File: config.mk
export PLATFORM = asap7
export DESIGN_NAME = alu_writeback
export DESIGN_NICKNAME = d
export VERILOG_FILES = /design/src/rtl/cpu_pkg.sv /design/src/rtl/wb_fifo2.sv /design/src/rtl/alu_writeback.sv
export SDC_FILE = /design/constraint.sdc
export NUM_CORES = 1
export LEC_CHECK = 0
export BUFFER_PORTS_ARGS = -buffer_cell BUFx2_ASAP7_75t_R
export CORE_ASPECT_RATIO = 1.5
export CORE_MARGIN = 1.5
export CORE_UTILIZATION = 35
export CORNER = TC
export CTS_CLUSTER_SIZE = 14
export DETAILED_ROUTE_END_ITERATION = 12
export SYNTH_ARGS = -nofsm -noshare
export SYNTH_HDL_FRONTEND = slang
export SYNTH_SLANG_ARGS = --single-unit
export TNS_END_PERCENT = 20
File: constraint.sdc
# times in ps, capacitances in fF
create_clock -name clk -period 360 [get_ports clk]
set_input_delay 72 -clock clk [delete_from_list [all_inputs] [get_ports clk]]
set_output_delay 72 -clock clk [all_outputs]
set_load 1 [all_outputs]
File: src/rtl/cpu_pkg.sv
// Shared CPU definitions for the ALU result path.
//   OPC_*        opcodes whose results write the destination register
//   is_write_op  1 when an opcode's result must be written to rd
//   wb_entry_t   one buffered ALU result {opcode, rd, data}
//   wb_state_e   head-presentation states of the writeback stage
package cpu_pkg;

  localparam int unsigned DataW = 16;
  localparam int unsigned RegAw = 3;

  localparam logic [3:0] OPC_ADD = 4'b0000;
  localparam logic [3:0] OPC_SUB = 4'b0001;
  localparam logic [3:0] OPC_AND = 4'b0010;
  localparam logic [3:0] OPC_OR  = 4'b0011;
  localparam logic [3:0] OPC_XOR = 4'b0100;

  typedef struct packed {
    logic [3:0]       opcode;
    logic [RegAw-1:0] rd;
    logic [DataW-1:0] data;
  } wb_entry_t;

  typedef enum logic [0:0] {
    StIdle,
    StPresent
  } wb_state_e;

  // Write-class opcodes form the contiguous range OPC_ADD..OPC_XOR.
  function automatic logic is_write_op(input logic [3:0] opcode);
    return (opcode <= OPC_XOR);
  endfunction

endpackage

File: src/rtl/wb_fifo2.sv
// Two-entry circular buffer of writeback entries.
//   clk, rst          clock, synchronous active-high reset (drops all entries)
//   push, din         write din at the tail (caller guarantees not full)
//   pop               discard the head (caller guarantees not empty)
//   head, head_valid  oldest entry and whether it exists
//   tail, tail_valid  youngest entry and whether it exists (equals head when count=1)
//   count             occupancy 0..2
module wb_fifo2
  import cpu_pkg::*;
(
  input  logic      clk,
  input  logic      rst,
  input  logic      push,
  input  logic      pop,
  input  wb_entry_t din,
  output wb_entry_t head,
  output logic      head_valid,
  output wb_entry_t tail,
  output logic      tail_valid,
  output logic [1:0] count
);

  wb_entry_t  mem_q [2];
  logic       rd_ptr_q, wr_ptr_q;
  logic [1:0] count_q, count_d;

  always_comb begin
    count_d = count_q;
    unique case ({push, pop})
      2'b10:   count_d = count_q + 2'd1;
      2'b01:   count_d = count_q - 2'd1;
      default: count_d = count_q;
    endcase
  end

  always_ff @(posedge clk) begin
    if (rst) begin
      rd_ptr_q <= 1'b0;
      wr_ptr_q <= 1'b0;
      count_q  <= 2'd0;
    end else begin
      if (push) wr_ptr_q <= ~wr_ptr_q;
      if (pop)  rd_ptr_q <= ~rd_ptr_q;
      count_q <= count_d;
    end
  end

  // Storage needs no reset; occupancy alone says which slots are live.
  always_ff @(posedge clk) begin
    if (push) mem_q[wr_ptr_q] <= din;
  end

  assign head       = mem_q[rd_ptr_q];
  assign tail       = mem_q[~wr_ptr_q];
  assign head_valid = (count_q != 2'd0);
  assign tail_valid = (count_q != 2'd0);
  assign count      = count_q;

endmodule

File: src/rtl/alu_writeback.sv
// ALU writeback stage: buffers tagged ALU results and drives the register-file write port.
//   clk, rst                    clock, synchronous active-high reset
//   res_valid/res_ready         result handshake; res_ready = buffer not full
//   res_opcode/res_rd/res_data  incoming result
//   rf_we/rf_waddr/rf_wdata     registered write port, held stable until rf_ready
//   rf_ready                    register file takes the write this cycle
//   fwd_addr/fwd_hit/fwd_data   bypass of the youngest pending write to fwd_addr
//   retired                     results retired (write or no-write), wrapping
// N and RA must match the cpu_pkg entry widths; DEPTH is fixed at 2.
module alu_writeback
  import cpu_pkg::*;
#(
  parameter int unsigned N     = DataW,
  parameter int unsigned RA    = RegAw,
  parameter int unsigned DEPTH = 2
) (
  input  logic          clk,
  input  logic          rst,
  input  logic          res_valid,
  output logic          res_ready,
  input  logic [3:0]    res_opcode,
  input  logic [RA-1:0] res_rd,
  input  logic [N-1:0]  res_data,
  output logic          rf_we,
  output logic [RA-1:0] rf_waddr,
  output logic [N-1:0]  rf_wdata,
  input  logic          rf_ready,
  input  logic [RA-1:0] fwd_addr,
  output logic          fwd_hit,
  output logic [N-1:0]  fwd_data,
  output logic [15:0]   retired
);

  wb_state_e     state_q, state_d;
  wb_entry_t     in_entry, head, tail, nxt_entry;
  logic          head_valid, tail_valid, nxt_valid;
  logic [1:0]    count;
  logic          push, pop;
  logic          rf_we_q;
  logic [RA-1:0] rf_waddr_q;
  logic [N-1:0]  rf_wdata_q;
  logic [15:0]   retired_q;

  assign in_entry  = '{opcode: res_opcode, rd: res_rd, data: res_data};
  assign res_ready = (32'(count) < DEPTH);
  assign push      = res_valid & res_ready;
  // rf_we_q is set exactly when a write-class head is presented; other heads leave unconditionally.
  assign pop       = (state_q == StPresent) & (~rf_we_q | rf_ready);

  wb_fifo2 u_fifo (
    .clk        (clk),
    .rst        (rst),
    .push       (push),
    .pop        (pop),
    .din        (in_entry),
    .head       (head),
    .head_valid (head_valid),
    .tail       (tail),
    .tail_valid (tail_valid),
    .count      (count)
  );

  // State register
  always_ff @(posedge clk) begin
    if (rst) state_q <= StIdle;
    else     state_q <= state_d;
  end

  // Head the buffer will present after this edge, so output regs track it with no bubble:
  // an empty-buffer push lands on rf_we one cycle later, and a pop reloads the next entry at once.
  always_comb begin
    nxt_valid = 1'b0;
    nxt_entry = head;
    if (pop) begin
      if (count == 2'd2) begin
        nxt_valid = 1'b1;
        nxt_entry = tail;
      end else if (push) begin
        nxt_valid = 1'b1;
        nxt_entry = in_entry;
      end
    end else if (head_valid) begin
      nxt_valid = 1'b1;
      nxt_entry = head;
    end else if (push) begin
      nxt_valid = 1'b1;
      nxt_entry = in_entry;
    end
  end

  // Next-state logic
  always_comb begin
    state_d = nxt_valid ? StPresent : StIdle;
  end

  // Output registers: loaded from the presented head; address/data hold while idle.
  always_ff @(posedge clk) begin
    if (rst) begin
      rf_we_q    <= 1'b0;
      rf_waddr_q <= '0;
      rf_wdata_q <= '0;
    end else begin
      rf_we_q <= nxt_valid & is_write_op(nxt_entry.opcode);
      if (nxt_valid) begin
        rf_waddr_q <= nxt_entry.rd;
        rf_wdata_q <= nxt_entry.data;
      end
    end
  end

  always_ff @(posedge clk) begin
    if (rst)      retired_q <= 16'd0;
    else if (pop) retired_q <= retired_q + 16'd1;
  end

  // Forwarding: head checked first so a tail match (youngest) overrides it.
  always_comb begin
    fwd_hit  = 1'b0;
    fwd_data = '0;
    if (head_valid && is_write_op(head.opcode) && (head.rd == fwd_addr)) begin
      fwd_hit  = 1'b1;
      fwd_data = head.data;
    end
    if (tail_valid && is_write_op(tail.opcode) && (tail.rd == fwd_addr)) begin
      fwd_hit  = 1'b1;
      fwd_data = tail.data;
    end
  end

  assign rf_we    = rf_we_q;
  assign rf_waddr = rf_waddr_q;
  assign rf_wdata = rf_wdata_q;
  assign retired  = retired_q;

endmodule

# After elaboration in Yosys (flattened, before gate mapping)
# Memory sizes are Yosys's and may differ from the RTL's. A register that Yosys moved wholly into a read port is not among the register bits.
# Cells that the tools add are included.
# classes
muxes	17
order_cmp	4
n_eq_ne	5
reduce_logical	6
bitwise	7
addsub	3
# ops
operator	n
2-to-1 mux 23 bit	4
2-to-1 mux 16 bit	2
adder 16 x 1 -> 16 bit (second input constant)	1
<= comparator 4 x 3 -> 1 bit (second input constant)	3
2-to-1 mux 1 bit	10
equality test 3 bit	2
equality test 2 bit (second input constant)	2
logical AND 1 bit	4
case mux 2 bit (2 select lines)	1
nonzero test 2 bit	2
bitwise AND 1 bit	3
inverter 1 bit	3
adder 2 x 1 -> 2 bit (second input constant)	1
equality test 2 x 1 -> 1 bit (second input constant)	1
less-than comparator 2 bit (second input constant)	1
subtractor 2 x 1 -> 2 bit (second input constant)	1
bitwise OR 1 bit	1
# word_totals
mem_count	1
regBits	41
output_inout_bits	54
word_cells	51
mem_bits_rw	46
inputBits	30
# memory_table
memory	depth	word_bits	rd	rd_ports_with_merged_regs	wr	line_no	source
u_fifo.mem_q	2	23	2	1	1	wb_fifo2.sv:23	wb_entry_t mem_q [2];

# Depth between registers and ports, before layout
# Gate-level depths: netlist (run 1).
# depth
ltp_word	7
depth_mapped	8
depth_no_buf	6

# Cells and area by module
# Synthesis (run 1) repeated with hierarchy kept, for this count alone.
# unflattened
hier_cells	668
area_unflattened_um2	81.619
# modules_own_cells
module	n_inst	seq_area_each_um2	cells_each	area_each_um2
alu_writeback	1	10.789	346	43.857
wb_fifo2	1	14.872	322	37.762

# Worst setup path after synthesis (run 1)
# Ideal clock, no wire load.
# synth_path
path_kind	register to output
from	register u_fifo.wr_ptr_q
to	output fwd_data[10]
path_slack_ps	-11.3
path_stages_with_launch	8
path_buffers	1
required_time_ps	288.0
t_arrival_ps	299.3
path_cell_list	DFFHQNx1 -> AND2x2 -> AO21x1 -> XOR2x2 -> AND5x2 -> NOR3x2 -> BUFx6f -> AO33x2
# synth_between
elab_chain_cells	6
word_cells_on_any_way	7
# synth_lines
item	line_no	source
start, declared	wb_fifo2.sv:24	logic rd_ptr_q, wr_ptr_q;
start signal, assigned	wb_fifo2.sv:42	if (push) wr_ptr_q <= ~wr_ptr_q;
inverter 1 bit *	wb_fifo2.sv:54	assign tail = mem_q[~wr_ptr_q];
memory (2 x 23 bit) *	-	
<= comparator 4 x 3 -> 1 bit	cpu_pkg.sv:30	return (opcode <= OPC_XOR);
logical AND 1 bit (2 in a row)	alu_writeback.sv:124	if (tail_valid && is_write_op(tail.opcode) && (tail.rd == fwd_addr)) begin
2-to-1 mux 16 bit *	alu_writeback.sv:124	
end, declared	alu_writeback.sv:30	output logic [N-1:0] fwd_data,
# Mark *: on every way between the ends. The rest lies on a longest branch, timed or not.

# Worst setup path in the final report (run 1)
# Same ends and word-level chain as after synthesis.

==> results of run 1 <==
[cell families (layout without fill, tap and decap cells)]
family | after synthesis | after routing | synth area share (%)
xor+xnor | 14 | 14 | 3.46
flops | 88 | 88 | 38.8
compound gates | 129 | 129 | 23.8
simple gates | 199 | 200 | 27.1
buf+inv | 76 | 168 | 6.89
[worst reg2reg max path, stage delays in order (launching register included)]
cell and delay [ps]:
DFFHQNx1 67, OR3x1 38, OR5x1 58, OR5x1 62, OR3x1 41, XNOR2x1 14, AND2x2 21
[path summary, 6_finish.rpt]
path	start	end	slack (ps)
max	u_fifo.wr_ptr_q$_SDFFE_PP0P_	fwd_data[10]	-95
min reg2reg	rf_wdata[3]$_SDFFE_PP0P_	rf_wdata[3]$_SDFFE_PP0P_	58
min	res_data[8]	u_fifo.mem_q[1][8]$_DFFE_PP_	25
max reg2reg	retired[1]$_SDFFE_PP0P_	retired[15]$_SDFFE_PP0P_	48
[report_power, final]
part           switching [mW]  internal (mW)  total, mW
combinational           0.310          0.324      0.634
sequential              0.121          0.480      0.601
clock                   0.112         0.0777      0.189
[metal layers]
layer / track usage, % / vias up / routed length, um
M7: 0 / - / 0
M6: 0 / 0 / 0
M5: 3.40 / 0 / 94
M4: 2.29 / 69 / 130
M3: 14.7 / 282 / 808
M2: 13.6 / 2619 / 570
M1: - / 1910 / -
[sequential cells by signal, indices dropped and copies added (netlist names), named ones only]
name,flops
state_q,1
rf_we,1
u_fifo.mem_q,46
u_fifo.rd_ptr_q,1
retired,16
u_fifo.count,2
u_fifo.wr_ptr_q,1
rf_wdata,16
rf_waddr,3
[layout by cell type, fill, tap and decap left out, types with 9 or more instances in the layout]
master,synthesis,layout
AND2x2,16,16
AND3x1,15,15
AO21x1,57,57
AO33x2,16,16
AOI211x1,16,16
BUFx2,26,79
BUFx3,2,27
BUFx4,0,9
DFFHQNx1,88,88
INVx1,43,42
NAND2x1,77,77
NOR2x1,67,67
OA222x2,16,16
OR3x1,13,13
XNOR2x2,9,9
[area by class of cell]
class	count	area, um^2
Clock buffer	11	1.33
Clock inverter	5	0.948
Fill cell	957	106
Inverter	44	1.95
Multi-Input combinational cell	343	36.3
Sequential cell	88	25.7
Tap cell	122	3.56
Timing Repair Buffer	108	8.38
[what timing repair did]
item | CTS | global route
resized for setup | 7 | 1
setup endpoints to repair | 17 | 17
hold buffers | 0 | 0
pin swaps | 1 | 1
cloned | 1 | 0
setup buffers | 2 | 0
[stage by stage]
step           cells  hold WS [ps]
2_1_floorplan    506          56.3
4_1_cts          721          22.2
3_5_place_dp     702          58.0
5_1_grt          721          19.0
6_report         721          25.2
3_3_place_gp     702          58.4
==> flow_summary.json, run 1 <==
{
  "status": "complete, but fails checks",
  "violations": "setup timing",
  "clk_pin_slew_worst_paths_ps": 31,
  "syn_nets": 536,
  "dp_slack_ps": -30.9,
  "drc": 0,
  "synth-seq-cells": 88,
  "synth_cell_types": 33,
  "vias": 4880,
  "die_h_um": 19.8,
  "clk_latency_ps": 67,
  "final_antenna_net_count": 0,
  "async_flop_share_pct": 0,
  "finalWeightedCongestion": 0.549,
  "fin_nets": 624,
  "hold_viol": 0,
  "required_ps": 288,
  "syn_inst": 506,
  "crit_arrival_ps": 383,
  "grt_pass1_wl_um": 2440,
  "design.core.area_um2": 184,
  "synth_area_leader_cell": "DFFHQNx1",
  "hold_path.class": "input pin to flip-flop",
  "io_pins": 84,
  "grt_remaining_overflow": 0,
  "grt_use_total_pct": 7.00,
  "numClockSinks": 88,
  "htreeDepth": 3,
  "start_kind": "flip-flop",
  "antenna_cells": 0,
  "drt_pass1_iterations": 2,
  "final_core_util_pct": 42.4,
  "port_buffers": 83,
  "crit_chain": "AND2x2 > AO21x1 > XOR2x2 > AND5x2 > NOR3x2 > AO33x2 > BUFx2",
  "grt_max_degree": 47,
  "fmax_mhz": 2200,
  "fin_crit_sh_pct": 127,
  "setup_slack_ps": -95.5,
  "setup_viol": 17,
  "worstMarginPinSlew_ps": 146,
  "clk_path_buf_depth": 2,
  "cp.depth": 7,
  "p_per_area_nw_per_um2": 18200,
  "synthDominantCellAreaShare_pct": 38.8,
  "grt_pass1_vias": 4737,
  "r2r_cells": 6,
  "wl_um": 1600,
  "placed_area_um2": 75.3,
  "critPathKind": "flip-flop to output port",
  "cts-root-buf": "BUFx4",
  "yosysSeqAreaShare_pct": 38.8,
  "max_stage_delay_ps": 73,
  "ys.flop_type": "DFFHQNx1",
  "initial_utilization_pct": 36.0,
  "vias_per_cell": 6.77,
  "fin_skew_ps": 4.68,
  "yosysMostFrequentCell": "DFFHQNx1",
  "total_power_mw": 1.42,
  "syn_area_per_cell_um2": 0.131,
  "hold_depth": 2,
  "yosys-top-cells-count": "DFFHQNx1 (88), NAND2x1 (77), NOR2x1 (67)",
  "syn_area_um2": 66.2,
  "drv_cap": 0,
  "finalSetupTns_ps": -1605,
  "cp_max_fo": 8,
  "relSlewSlack_pct": 54.4,
  "area_growth_pct": 18.0,
  "rsz0062_at_grt": "yes",
  "place_hpwl_um": 1130,
  "cts_tree": "built",
  "fin_crit_ps": 455,
  "cp-end-kind": "output port",
  "fin_area_um2": 78.1,
  "die_width_um": 14.2,
  "report.final.slew_viol_count": 0,
  "leakagePower_nw": 63.6,
  "core.rowCount": 61,
  "cp_num_buf_inv": 1,
  "wl_per_cell_um": 2.22,
  "dieArea_um2": 282,
  "numCtsBuffers": 9,
  "vdd_drop_max_mv": 5.37,
  "drtIter0Drc": 111,
  "drive_gt1_share_pct": 34.7,
  "synth_warnings": 1,
  "slowest_stage": "DFFHQNx1",
  "synthTopCellsByArea": "DFFHQNx1 (39%), NAND2x1 (10%), NOR2x1 (8.9%)",
  "crit_family": "simple AND/OR/NAND/NOR gates"
}
(Power assumes the default switching activity.)
==> inputs of run 2 (changes only) <==
- RECOVER_POWER: default -> 100
==> flow_summary.json, run 2 (synthesized netlist as in run 1, its figures left out) <==
{
  "dp_slack_ps": -30.9,
  "die_h_um": 19.8,
  "cp-end-kind": "output port",
  "top_register": "u_fifo.mem_q",
  "p_per_area_nw_per_um2": 18200,
  "drtIter0Drc": 111,
  "required_ps": 288,
  "drt_pass1_iterations": 2,
  "max_stage_delay_ps": 73,
  "grt_pass1_wl_um": 2440,
  "drive_gt1_share_pct": 34.7,
  "clk_path_buf_depth": 2,
  "final_antenna_net_count": 0,
  "place_hpwl_um": 1130,
  "critPathKind": "flip-flop to output port",
  "cts_tree": "built",
  "clk_latency_ps": 67,
  "initial_utilization_pct": 36.0,
  "report.final.slew_viol_count": 0,
  "core.rowCount": 61,
  "hold_path.class": "input pin to flip-flop",
  "vdd_drop_max_mv": 5.37,
  "finalWeightedCongestion": 0.549,
  "vias": 4880,
  "dieArea_um2": 282,
  "io_pins": 84,
  "die_width_um": 14.2,
  "hold_viol": 0,
  "setup_viol": 17,
  "htreeDepth": 3,
  "m3_usage_pct": 14.7,
  "largest_reg_flops": 46,
  "violations": "setup timing",
  "start_kind": "flip-flop",
  "wl_m3_um": 808,
  "grt_pass1_vias": 4737,
  "m4_usage_pct": 2.29,
  "fmax_mhz": 2200,
  "slowest_stage": "DFFHQNx1",
  "area_growth_pct": 18.0,
  "wl_um": 1600,
  "crit_arrival_ps": 383,
  "drc": 0,
  "layout_common_cells": "DFFHQNx1 (88), BUFx2 (80), NAND2x1 (77), NOR2x1 (67), AO21x1 (57)",
  "cp_max_fo": 8,
  "fin_skew_ps": 4.68,
  "wl_per_cell_um": 2.22,
  "leakagePower_nw": 63.5,
  "grt_remaining_overflow": 0,
  "vias_per_cell": 6.77,
  "antenna_cells": 0,
  "hold_ws_ps": 25.2,
  "grt.m2_usage_pct": 13.6,
  "grt_busiest_layer": "M3",
  "status": "complete, but fails checks",
  "relSlewSlack_pct": 54.4,
  "drt-m2-wl_um": 570,
  "rsz0062_at_grt": "yes",
  "setup_slack_ps": -95.5,
  "port_buffers": 83,
  "grt_use_total_pct": 7.00,
  "fin_nets": 624,
  "clk_pin_slew_worst_paths_ps": 31,
  "numClockSinks": 88,
  "cts-root-buf": "BUFx4",
  "grt_max_degree": 47,
  "design.core.area_um2": 184,
  "m4_length_um": 130,
  "drv_cap": 0,
  "crit_chain": "AND2x2 > AO21x1 > XOR2x2 > AND5x2 > NOR3x2 > AO33x2 > BUFx2",
  "fin_crit_ps": 455,
  "layout_commonest_cell": "DFFHQNx1",
  "fin_crit_sh_pct": 127,
  "numCtsBuffers": 9,
  "worstMarginPinSlew_ps": 146
}
[run 2: through the flow]
| step | power, mW | std cells | setup TNS [ps] | utilization (%) | cell area [um^2] |
|---|---|---|---|---|---|
| 2_1_floorplan | 1.10 | 506 | -79.6 | - | 66.2 |
| 3_3_place_gp | 1.23 | 702 | -361 | 40.9 | 75.3 |
| 3_5_place_dp | 1.24 | 702 | -465 | 40.9 | 75.3 |
| 4_1_cts | 1.43 | 721 | -1697 | 42.4 | 78.1 |
| 5_1_grt | 1.48 | 721 | -1859 | 42.4 | 78.1 |
| 6_report | 1.42 | 721 | -1605 | 42.4 | 78.1 |
[run 2: layer usage]
layer | share of wire [%] | up-vias
M3 | 50 | 282
M5 | 5.9 | 0
M7 | 0 | -
M2 | 36 | 2619
M4 | 8.1 | 69
M6 | 0 | 0
M1 | - | 1910
[run 2: what timing repair did]
action                                  4_1_cts  5_1_grt
setup buffers                                 2        0
gates resized for setup                       7        1
endpoints found under the setup margin       17       17
hold buffers                                  0        0
cloned                                        1        0
pin swaps                                     1        1
[run 2: final cells by class]
| cell class | instances | area, um^2 |
|---|---|---|
| tap | 122 | 3.56 |
| inverter | 44 | 1.95 |
| clock buffer | 11 | 1.33 |
| multi-input combinational | 343 | 36.3 |
| clock inverter | 5 | 0.948 |
| timing repair buffer | 108 | 8.37 |
| fill | 955 | 106 |
| sequential | 88 | 25.7 |
[run 2: worst paths after layout]
path | startpoint | end | slack (ps) | depth (start not counted)
max reg2reg | retired[1]$_SDFFE_PP0P_ | retired[15]$_SDFFE_PP0P_ | 48 | 6
min reg2reg | rf_wdata[3]$_SDFFE_PP0P_ | rf_wdata[3]$_SDFFE_PP0P_ | 58 | 1
max | u_fifo.wr_ptr_q$_SDFFE_PP0P_ | fwd_data[10] | -95 | 7
min | res_data[8] | u_fifo.mem_q[1][8]$_DFFE_PP_ | 25 | 2
[run 2: where the power goes]
group,total (mW),internal (mW),switching (mW)
logic,0.634,0.324,0.310
clock network,0.189,0.0777,0.112
registers,0.601,0.480,0.121
[run 2: critical path: cells and delay by family (launching register included)]
kind / cells / cell delay [ps]
buf+inv: 1 / 21
xor+xnor: 1 / 35
compound gates: 2 / 73
simple gates: 3 / 113
flops: 1 / 73
==> inputs of run 3 (changes only) <==
- CORE_MARGIN: 1.5 -> default
==> flow_summary.json, run 3 (synthesized netlist as in run 1, its figures left out) <==
{
  "status": "complete, but fails checks",
  "violations": "setup timing",
  "required_ps": 288,
  "relSlewSlack_pct": 52.8,
  "cp_max_fo": 8,
  "critPathKind": "flip-flop to output port",
  "top_register": "u_fifo.mem_q",
  "htreeDepth": 3,
  "vdd_drop_max_mv": 5.79,
  "clk_latency_ps": 68,
  "setup_viol": 17,
  "numClockSinks": 88,
  "area_growth_pct": 18.8,
  "clk_path_buf_depth": 2,
  "r2r_cells": 6,
  "port_buffers": 83,
  "cts_hold_buf": 0,
  "fin_skew_ps": 5.14,
  "clk_pin_slew_worst_paths_ps": 33,
  "drt_pass1_iterations": 3,
  "core.rowCount": 62,
  "grt_use_total_pct": 7.61,
  "hold_path.class": "input pin to flip-flop",
  "final_antenna_net_count": 0,
  "leakagePower_nw": 64.1,
  "initial_utilization_pct": 35.4,
  "fmax_mhz": 2210,
  "vias_per_cell": 6.69,
  "setup_slack_ps": -93.3,
  "vias": 4843,
  "grt_max_degree": 47,
  "hold_viol": 0,
  "largest_reg_flops": 46,
  "r2r_start": "u_fifo.wr_ptr_q$_SDFFE_PP0P_",
  "drc": 0,
  "grt_pass1_wl_um": 2410,
  "p_per_area_nw_per_um2": 18400,
  "layout_commonest_cell": "DFFHQNx1",
  "placed_area_um2": 75.3,
  "io_pins": 84,
  "final_core_util_pct": 42.0,
  "die_width_um": 13.2,
  "wl_per_cell_um": 2.13,
  "worstHoldStart": "res_data[9]",
  "worstMarginPinSlew_ps": 151,
  "crit_arrival_ps": 381,
  "start_kind": "flip-flop",
  "design.core.area_um2": 187,
  "wl_um": 1540,
  "finalWeightedCongestion": 0.565,
  "drtIter0Drc": 80,
  "layout_common_cells": "DFFHQNx1 (88), BUFx2 (79), NAND2x1 (77), NOR2x1 (67), AO21x1 (57)",
  "fin_crit_sh_pct": 126,
  "rsz0062_at_grt": "yes",
  "fin_crit_ps": 453,
  "drive_gt1_share_pct": 34.8,
  "fin_nets": 625,
  "grt_remaining_overflow": 0,
  "grt_pass1_vias": 4712,
  "place_hpwl_um": 1090,
  "numCtsBuffers": 9,
  "hold_depth": 2,
  "dieArea_um2": 249,
  "die_h_um": 18.8,
  "cts_tree": "built",
  "report.final.slew_viol_count": 0,
  "drv_cap": 0,
  "cts-root-buf": "BUFx4",
  "cp-end-kind": "output port",
  "antenna_cells": 0,
  "cp-startpoint": "u_fifo.wr_ptr_q$_SDFFE_PP0P_",
  "fin_area_um2": 78.6
}
run 3: where the power goes:
| part | internal (mW) | switching (mW) |
|---|---|---|
| combinational | 0.324 | 0.307 |
| clock | 0.0868 | 0.123 |
| sequential | 0.480 | 0.122 |
| total | 0.891 | 0.553 |
run 3: layout make-up:
class	count	area (um^2)
clock inverter	6	1.36
tap	124	3.62
fill	927	108
sequential	88	25.7
timing repair buffer	109	8.41
clock buffer	10	1.36
multi-input combinational	343	36.3
inverter	44	1.95
run 3: through the flow:
stage          worst slack, ps  std cells  hold slack, ps  TNS, ps  power, mW
4_1_cts                  -97.0        724            21.3    -1627       1.45
3_3_place_gp             -23.0        704            58.6     -356       1.23
3_5_place_dp             -30.2        704            57.9     -469       1.23
6_report                 -93.3        724            23.3    -1561       1.44
2_1_floorplan            -7.96        506            56.3    -79.6       1.10
5_1_grt                   -106        724            17.3    -1793       1.50
run 3: routing by layer:
layer	wire length, um	GRT usage (%)	vias to the layer above
M6	0	0	0
M7	0	0	-
M4	105	2.11	58
M1	-	-	1912
M3	816	16.5	251
M2	558	14.9	2622
M5	63	3.44	0
run 3: path summary, 6_finish.rpt:
path / to / slack [ps]
setup / recovery: fwd_data[9] / -93
hold / removal: u_fifo.mem_q[1][9]$_DFFE_PP_ / 23
setup reg to reg: u_fifo.mem_q[0][3]$_DFFE_PP_ / 21
hold reg to reg: rf_wdata[0]$_SDFFE_PP0P_ / 57
run 3: worst max-delay path: stages, from the launching register on:
cell and delay, ps:
DFFHQNx1 70, AND2x2 29, AO21x1 26, XOR2x2 35
AND5x2 52, NOR3x2 31, AO33x2 47, BUFx2 20
run 3: repair_timing:
action | 4_1_cts | 5_1_grt
endpoints found under the hold margin | 0 | 0
endpoints found under the setup margin | 17 | 17
resized for setup | 8 | 4
pin swaps | 1 | 2
setup buffers | 3 | 0
cloned | 1 | 0
